[config.mk]
export PLATFORM = ihp-sg13g2
export DESIGN_NAME = nibble_serial_add_ctrl
export DESIGN_NICKNAME = d
export VERILOG_FILES = /design/src/rtl/nibble_serial_add_ctrl.sv
export SDC_FILE = /design/constraint.sdc
export NUM_CORES = 1
export LEC_CHECK = 0
export ABC_AREA = 1
export BUFFER_PORTS_ARGS = -buffer_cell sg13g2_buf_2
export CAP_MARGIN = 40
export CORE_ASPECT_RATIO = 0.6
export CORE_MARGIN = 22
export CORE_UTILIZATION = 45
export CTS_CLUSTER_DIAMETER = 60
export DETAILED_ROUTE_END_ITERATION = 10
export PLACE_DENSITY = 0.67
export SLEW_MARGIN = 5
export SYNTH_ARGS = -nofsm -noshare
export SYNTH_HDL_FRONTEND = slang
export SYNTH_SLANG_ARGS = --single-unit
export TNS_END_PERCENT = 30
[constraint.sdc]
create_clock -name clk -period 2.9 [get_ports clk]
set_input_delay 0.58 -clock clk [delete_from_list [all_inputs] [get_ports clk]]
set_output_delay 0.58 -clock clk [all_outputs]
set_load 0.1 [all_outputs]
[src/rtl/nibble_serial_add_ctrl.sv]
// ============================================================================
//  Module      : nibble_serial_add_ctrl
//  Description : WIDTH-bit adder built from one shared 4-bit slice, one nibble
//                per clock (LSB first) with a valid/ready result handshake.
//  Revision    : 1.0  initial release
// ============================================================================
`default_nettype none

module four_bit_adder (
    input  logic [3:0] i_a,
    input  logic [3:0] i_b,
    input  logic       i_cin,
    output logic [3:0] o_sum,
    output logic       o_cout
);
    assign {o_cout, o_sum} = {1'b0, i_a} + {1'b0, i_b} + {4'b0000, i_cin};
endmodule

module nibble_serial_add_ctrl #(
    parameter int WIDTH = 16
) (
    input  logic             clk,
    input  logic             rst,
    input  logic             start_valid,
    output logic             start_ready,
    input  logic [WIDTH-1:0] a_in,
    input  logic [WIDTH-1:0] b_in,
    input  logic             cin_in,
    output logic             busy,
    output logic             res_valid,
    input  logic             res_ready,
    output logic [WIDTH-1:0] sum_out,
    output logic             cout_out
);
    localparam int NIB  = WIDTH / 4;
    localparam int IDXW = (NIB > 1) ? $clog2(NIB) : 1;

    localparam logic [IDXW-1:0] c_IDX_LAST = IDXW'(NIB - 1);
    localparam logic [IDXW-1:0] c_IDX_ONE  = IDXW'(1);

    typedef enum logic [1:0] {
        S_IDLE = 2'd0,
        S_CALC = 2'd1,
        S_DONE = 2'd2
    } state_t;

    state_t           r_state;
    logic [WIDTH-1:0] r_a;
    logic [WIDTH-1:0] r_b;
    logic             r_carry;
    logic [IDXW-1:0]  r_idx;
    logic [WIDTH-1:0] r_partial;
    logic [WIDTH-1:0] r_sum;
    logic             r_cout;

    logic [3:0]       w_nib_a;
    logic [3:0]       w_nib_b;
    logic [3:0]       w_nib_s;
    logic             w_c4;
    logic [WIDTH-1:0] w_partial_next;

    assign w_nib_a = r_a[{r_idx, 2'b00} +: 4];
    assign w_nib_b = r_b[{r_idx, 2'b00} +: 4];

    four_bit_adder u_slice (
        .i_a    (w_nib_a),
        .i_b    (w_nib_b),
        .i_cin  (r_carry),
        .o_sum  (w_nib_s),
        .o_cout (w_c4)
    );

    // Partial sum including the nibble being computed this cycle, so the last
    // nibble can be folded straight into sum_out on the final edge.
    always_comb begin
        w_partial_next = r_partial;
        w_partial_next[{r_idx, 2'b00} +: 4] = w_nib_s;
    end

    always_ff @(posedge clk) begin
        if (rst) begin
            r_state   <= S_IDLE;
            r_a       <= '0;
            r_b       <= '0;
            r_carry   <= 1'b0;
            r_idx     <= '0;
            r_partial <= '0;
            r_sum     <= '0;
            r_cout    <= 1'b0;
        end else begin
            case (r_state)
                S_IDLE: begin
                    if (start_valid) begin
                        r_a       <= a_in;
                        r_b       <= b_in;
                        r_carry   <= cin_in;
                        r_idx     <= '0;
                        r_partial <= '0;
                        r_state   <= S_CALC;
                    end
                end
                S_CALC: begin
                    r_partial <= w_partial_next;
                    r_carry   <= w_c4;
                    if (r_idx == c_IDX_LAST) begin
                        r_sum   <= w_partial_next;
                        r_cout  <= w_c4;
                        r_idx   <= '0;
                        r_state <= S_DONE;
                    end else begin
                        r_idx <= r_idx + c_IDX_ONE;
                    end
                end
                S_DONE: begin
                    if (res_ready) begin
                        r_state <= S_IDLE;
                    end
                end
                default: r_state <= S_IDLE;
            endcase
        end
    end

    assign start_ready = (r_state == S_IDLE);
    assign busy        = (r_state != S_IDLE);
    assign res_valid   = (r_state == S_DONE);
    assign sum_out     = r_sum;
    assign cout_out    = r_cout;

endmodule

`default_nettype wire

==> flow_summary.json, run 1 <==
{
  "drcViolationCount": 0,
  "status": "complete, but fails checks",
  "drv_cap": 0,
  "vias": 2849,
  "viasPerCell": 5.19,
  "drtIter0Drc": 131,
  "nWellTaps": 0,
  "setup_tns_ns": 0,
  "clk_latency_ns": 0.30,
  "setup_violations": 0,
  "io_pins": 57,
  "synth_top_cell_area_share": 0.538,
  "cts_tree": "built",
  "synthCells": 391,
  "path_class": "flop to flop",
  "path_cells": "buf_1 -> inv_4 -> nor2_2 -> nand2_1 -> nand2_1 -> nor2_1 -> xnor2_1 -> o21ai_1 -> xnor2_1 -> o21ai_1 -> nand2_1 -> a21oi_1",
  "areaGrowthSynthToFinish_pct": 29.2,
  "design_area_mm2": 0.00776,
  "cp-end-kind": "flop",
  "synth.mux.area_fraction": 0,
  "ys.warnings.count": 1,
  "cp_slowest_stage_delay_ns": 0.23,
  "seq_power_share": 0.485,
  "ir_worst_vdd_mv": 4.89,
  "finalNetCount": 574,
  "finalMaxSlewViolations": 0,
  "crit_required_ns": 3.07,
  "cts.clk_slew.worst_paths_ns": 0.03,
  "finalCritPeriodShare": 0.641,
  "synth_commonest_cells": "a21oi_1 (72), dfrbpq_1 (66), o21ai_1 (57), nand2_1 (53), inv_1 (52)",
  "yosys.area_share.simple": 0.142,
  "htree_levels": 4,
  "drt-pass1-iter-count": 4,
  "dp_hpwl_um": 9560,
  "avgRoutedWirePerCell_um": 22.1,
  "switching_share": 0.186,
  "p_clk_frac": 0.438,
  "violations": "fanout limit",
  "antenna_found_initial": 0,
  "period_minus_slack_ns": 1.86,
  "maxSlewHeadroom": 0.842,
  "crit_family": "simple AND/OR/NAND/NOR gates",
  "r2r_slack_ns": 1.04,
  "port_buffers": 56,
  "ys_types": 25,
  "syn_area_mm2": 0.00601,
  "clk_path_buf_depth": 2,
  "yosys.area.top_type": "dfrbpq_1",
  "p_per_area_mw_per_mm2": 348,
  "combinationalPowerShare": 0.077,
  "finalPower_mw": 2.70,
  "cts_sinks": 66,
  "dieArea_mm2": 0.0258,
  "reg2reg_from": "r_idx[0]",
  "leakagePower_nw": 362,
  "hold_class": "flop to flop",
  "cpMostUsedCell": "nand2_1",
  "gp_congestion": 0.514,
  "crit_fanout": 8,
  "net-switching-power_mw": 0.501,
  "startpoint_type": "flop",
  "rr_worst_depth": 12,
  "synth_compound_gate_area_share": 0.210,
  "yosys-top-cells-area": "dfrbpq_1 (54%), a21oi_1 (11%), o21ai_1 (8.6%)",
  "diodes": 0,
  "synth_xor_area_frac": 0.0145,
  "cts_setup_buffers": 0,
  "grt_max_degree": 17,
  "drtAntennaViolNets": 0,
  "r2r_end": "r_partial[2]",
  "die_h_um": 134,
  "syn_area_per_cell_um2": 15.4,
  "start_util": 0.464,
  "hold_viol": 0,
  "fmax_mhz": 538,
  "cp.depth": 12,
  "ctsResizeCount": 0,
  "track_usage": 0.0674,
  "drv_fanout": 1,
  "clock_skew_ns": 0.0192,
  "grt_overflow": 0,
  "setup_slack_ns": 1.04,
  "worst_pin_slew_ns": 0.397,
  "p_int_mw": 2.20,
  "numCtsBuffers": 17,
  "die_x_um": 193,
  "place_ws_ns": 1.06,
  "drive_gt1_frac": 0.160,
  "synth_most_common_cell": "a21oi_1",
  "rsz0062_at_grt": "no",
  "grt_pass1_vias": 3060,
  "grt_pass1_wl_um": 19300,
  "placementRows": 23,
  "synthFlopType": "dfrbpq_1",
  "hold_buffers": 0,
  "cp.arrival_ns": 2.02,
  "endpoint": "r_partial[2]",
  "path_buf_inv": 2,
  "yosysSeqAreaShare": 0.538,
  "totalWireLength_um": 12100,
  "cp_slowest_cell": "buf_1",
  "crit_start": "r_idx[0]",
  "ys_seq_elements": 66,
  "place_area_mm2": 0.00694,
  "ctsRootBufferMaster": "buf_8",
  "coreArea_mm2": 0.0129,
  "synth_comb_area_leader": "compound AO/OA/AOI/OAI gates"
}
## metal layers
metal / track usage / share of wire / wire length [um]
Metal2: 0.146 / 0.47 / 5660
Metal3: 0.125 / 0.52 / 6330
Metal4: 0.000353 / 0.012 / 140
Metal5: 0 / 0.00041 / 5
## cell families after synthesis
family / after synthesis
compound gates: 137
simple gates: 104
buf+inv: 77
flops: 66
xor+xnor: 6
other cells: 1
## area by class of cell
| type | count | area [um2] |
|---|---|---|
| Sequential cell | 66 | 3230 |
| Multi-Input combinational cell | 247 | 2200 |
| Tie cell | 66 | 479 |
| Fill cell | 726 | 5170 |
| Clock inverter | 14 | 76.2 |
| Inverter | 55 | 312 |
| Timing Repair Buffer | 84 | 711 |
| Clock buffer | 17 | 749 |
## sequential cells by signal, summed over array words and instances, names as in the netlist
register   flops
r_carry        1
r_partial     12
sum_out       16
r_idx          2
r_b           16
r_state        2
r_a           16
cout_out       1
## power groups by stage
stage | Clock, mW | Sequential, mW | Combinational, mW
final | 1.18 | 1.31 | 0.209
after global routing | 1.24 | 1.31 | 0.236
after CTS | 1.20 | 1.31 | 0.208
after detailed placement | 0 | 1.32 | 0.206
after global placement | 0 | 1.32 | 0.203
after floorplan | 0 | 1.31 | 0.151
## cells in the final DEF, fill, tap and decap left out, types with 2 or more instances in the layout
| master | instances |
|---|---|
| a21oi_1 | 72 |
| a22oi_1 | 7 |
| and2_1 | 2 |
| buf_1 | 28 |
| buf_16 | 16 |
| buf_2 | 56 |
| dfrbpq_1 | 66 |
| inv_1 | 66 |
| inv_4 | 2 |
| nand2_1 | 53 |
| nand2_2 | 8 |
| nand2b_1 | 9 |
| nand3_1 | 13 |
| nor2_1 | 9 |
| nor2_2 | 4 |
| nor2b_1 | 4 |
| o21ai_1 | 57 |
| tiehi | 66 |
| xnor2_1 | 3 |
| xor2_1 | 3 |
## metrics by stage
stage	util	instances	hold WS, ns
3_3_place_gp	0.536	518	0.277
4_1_cts	0.600	549	0.291
6_report	0.600	549	0.291
3_5_place_dp	0.536	518	0.283
2_1_floorplan	-	456	0.266
5_1_grt	0.600	549	0.311
## worst min path at each step
stage,from,end,slack [ns],cells past startpoint
2_1_floorplan,r_b[7],r_b[7],0.27,2
4_1_cts,r_a[3],r_a[3],0.29,2
5_1_grt,r_a[9],r_a[9],0.31,2
3_3_place_gp,r_a[3],r_a[3],0.28,2
3_5_place_dp,r_a[3],r_a[3],0.28,2
6_report,r_a[9],r_a[9],0.29,2
## worst register-to-register path, stage by stage (launching register included)
cell and delay, ns:
dfrbpq_1 0.22, buf_1 0.23, inv_4 0.07, nor2_2 0.17, nand2_1 0.09, nand2_1 0.05, nor2_1 0.06, xnor2_1 0.13
o21ai_1 0.17, xnor2_1 0.19, o21ai_1 0.18, nand2_1 0.09, a21oi_1 0.07
Power figures use the tool's default switching activity.
==> run 2: changes to the inputs <==
- PLACE_DENSITY: 0.67 -> 0.7
- clock period: 2.9 -> 1.7 ns (I/O delays scaled with it)
==> run 2 against run 1 <==
Net effect: the flow still finishes with violations (fanout limit); largest power group unchanged; critical endpoint is now sum_out[15]; highest routed layer is now Metal4; routed wire length rose by 0.85%; final area is 2.0% higher; combinational power is 79% higher; flip-flop and latch count unchanged; clock power grew 69%.
==> flow_summary.json, run 2 (synthesis results as in run 1) <==
{
  "status": "complete, but fails checks",
  "violations": "fanout limit",
  "die_h_um": 134,
  "drt-metal2-wl_um": 5800,
  "drt-pass1-iter-count": 4,
  "holdWs_ns": 0.207,
  "setup_violations": 0,
  "finalCritPeriodShare": 0.930,
  "leakagePower_nw": 360,
  "cts.clk_slew.worst_paths_ns": 0.03,
  "cp.arrival_ns": 1.75,
  "fmax_mhz": 633,
  "coreArea_mm2": 0.0129,
  "setup_tns_ns": 0,
  "crit_fanout": 8,
  "antenna_found_initial": 0,
  "htree_levels": 4,
  "drv_fanout": 1,
  "clk_path_buf_depth": 2,
  "io_pins": 57,
  "ir_worst_vdd_mv": 14.5,
  "cts_tree": "built",
  "final_cell_mix": "a21oi_1 (71), tiehi (66), inv_1 (65), buf_2 (65), dfrbpq_1 (64)",
  "placementRows": 23,
  "place_ws_ns": -0.0229,
  "drive_gt1_frac": 0.184,
  "maxSlewHeadroom": 0.913,
  "clock_skew_ns": 0.00868,
  "path_class": "flop to flop",
  "drv_cap": 0,
  "seq_power_share": 0.485,
  "vias": 2921,
  "finalNetCount": 590,
  "grt_overflow": 0,
  "track_usage": 0.0680,
  "final_common_cell": "a21oi_1",
  "switching_share": 0.185,
  "wl_metal3_um": 6280,
  "whs_path_depth": 3,
  "drcViolationCount": 0,
  "hold_buffers": 0,
  "postLayoutCoreUtil": 0.612,
  "nWellTaps": 0,
  "areaGrowthSynthToFinish_pct": 31.8,
  "grt_pass1_wl_um": 19600,
  "start_util": 0.464,
  "rr_worst_depth": 9,
  "grt_pass1_vias": 3207,
  "dieArea_mm2": 0.0258,
  "period_minus_slack_ns": 1.58,
  "net-switching-power_mw": 0.852,
  "p_per_area_mw_per_mm2": 583,
  "p_clk_frac": 0.434,
  "diodes": 0,
  "ctsRootBufferMaster": "buf_8",
  "finalPower_mw": 4.62,
  "port_buffers": 56,
  "drtIter0Drc": 159,
  "crit_required_ns": 1.87,
  "totalWireLength_um": 12200,
  "hold_viol": 0,
  "gp_congestion": 0.515,
  "metal4_length_um": 156,
  "worst_pin_slew_ns": 0.219,
  "dp_hpwl_um": 9650,
  "cp-end-kind": "flop",
  "finalMaxSlewViolations": 0,
  "avgRoutedWirePerCell_um": 21.7,
  "grt_max_degree": 17,
  "combinationalPowerShare": 0.081,
  "die_x_um": 193,
  "setup_slack_ns": 0.120,
  "startpoint_type": "flop",
  "cts_sinks": 66,
  "clk_latency_ns": 0.30,
  "p_int_mw": 3.76,
  "hold_class": "primary input to flop",
  "drtAntennaViolNets": 0,
  "viasPerCell": 5.17,
  "numCtsBuffers": 17
}
run 2: cell types whose count changed in the layout (fill, tap and decap cells not counted), sizes merged:
cell and delta:
buf +16
run 2: cell type report:
class | count | area, um2
tie | 66 | 479
clock inverter | 14 | 76.2
timing repair buffer | 100 | 851
fill | 687 | 5020
clock buffer | 17 | 749
sequential | 66 | 3240
inverter | 55 | 314
multi-input combinational | 247 | 2210
run 2: metal layers:
metal	track usage	part of all wire
Metal2	0.147	0.47
Metal3	0.127	0.51
Metal4	0	0.013
Metal5	0	0
run 2: per-stage QoR:
step	instances	area, um2
floorplan	456	6480
global placement	529	7030
detailed placement	529	7030
CTS	562	7870
global route	565	7920
finish	565	7920
run 2: what timing repair did:
item,CTS,global route
setup buffers,2,3
pin swaps,1,6
hold endpoints to repair,0,0
setup endpoints to repair,2,23
gates resized for setup,0,8
run 2: worst paths after layout:
kind                       to     start  slack (ns)
hold reg to reg        r_b[3]    r_b[3]        0.29
setup / recovery  sum_out[15]  r_idx[1]        0.12
hold / removal         r_a[0]   a_in[0]        0.21
setup reg to reg  sum_out[15]  r_idx[1]        0.12
run 2: power by group through the flow:
stage / clock, mW / sequential, mW / combinational [mW]
global placement: 0 / 2.25 / 0.346
floorplan: 0 / 2.24 / 0.259
CTS: 2.03 / 2.24 / 0.361
global route: 2.09 / 2.24 / 0.423
detailed placement: 0 / 2.25 / 0.352
finish: 2.00 / 2.24 / 0.374
run 2: critical path: stages (launching register included):
cell      delay (ns)
dfrbpq_2        0.24
nor2_2          0.16
buf_1           0.20
a22oi_1         0.10
and2_1          0.11
xor2_1          0.13
nand3_1         0.21
buf_1           0.12
a21o_1          0.13
a21oi_1         0.06
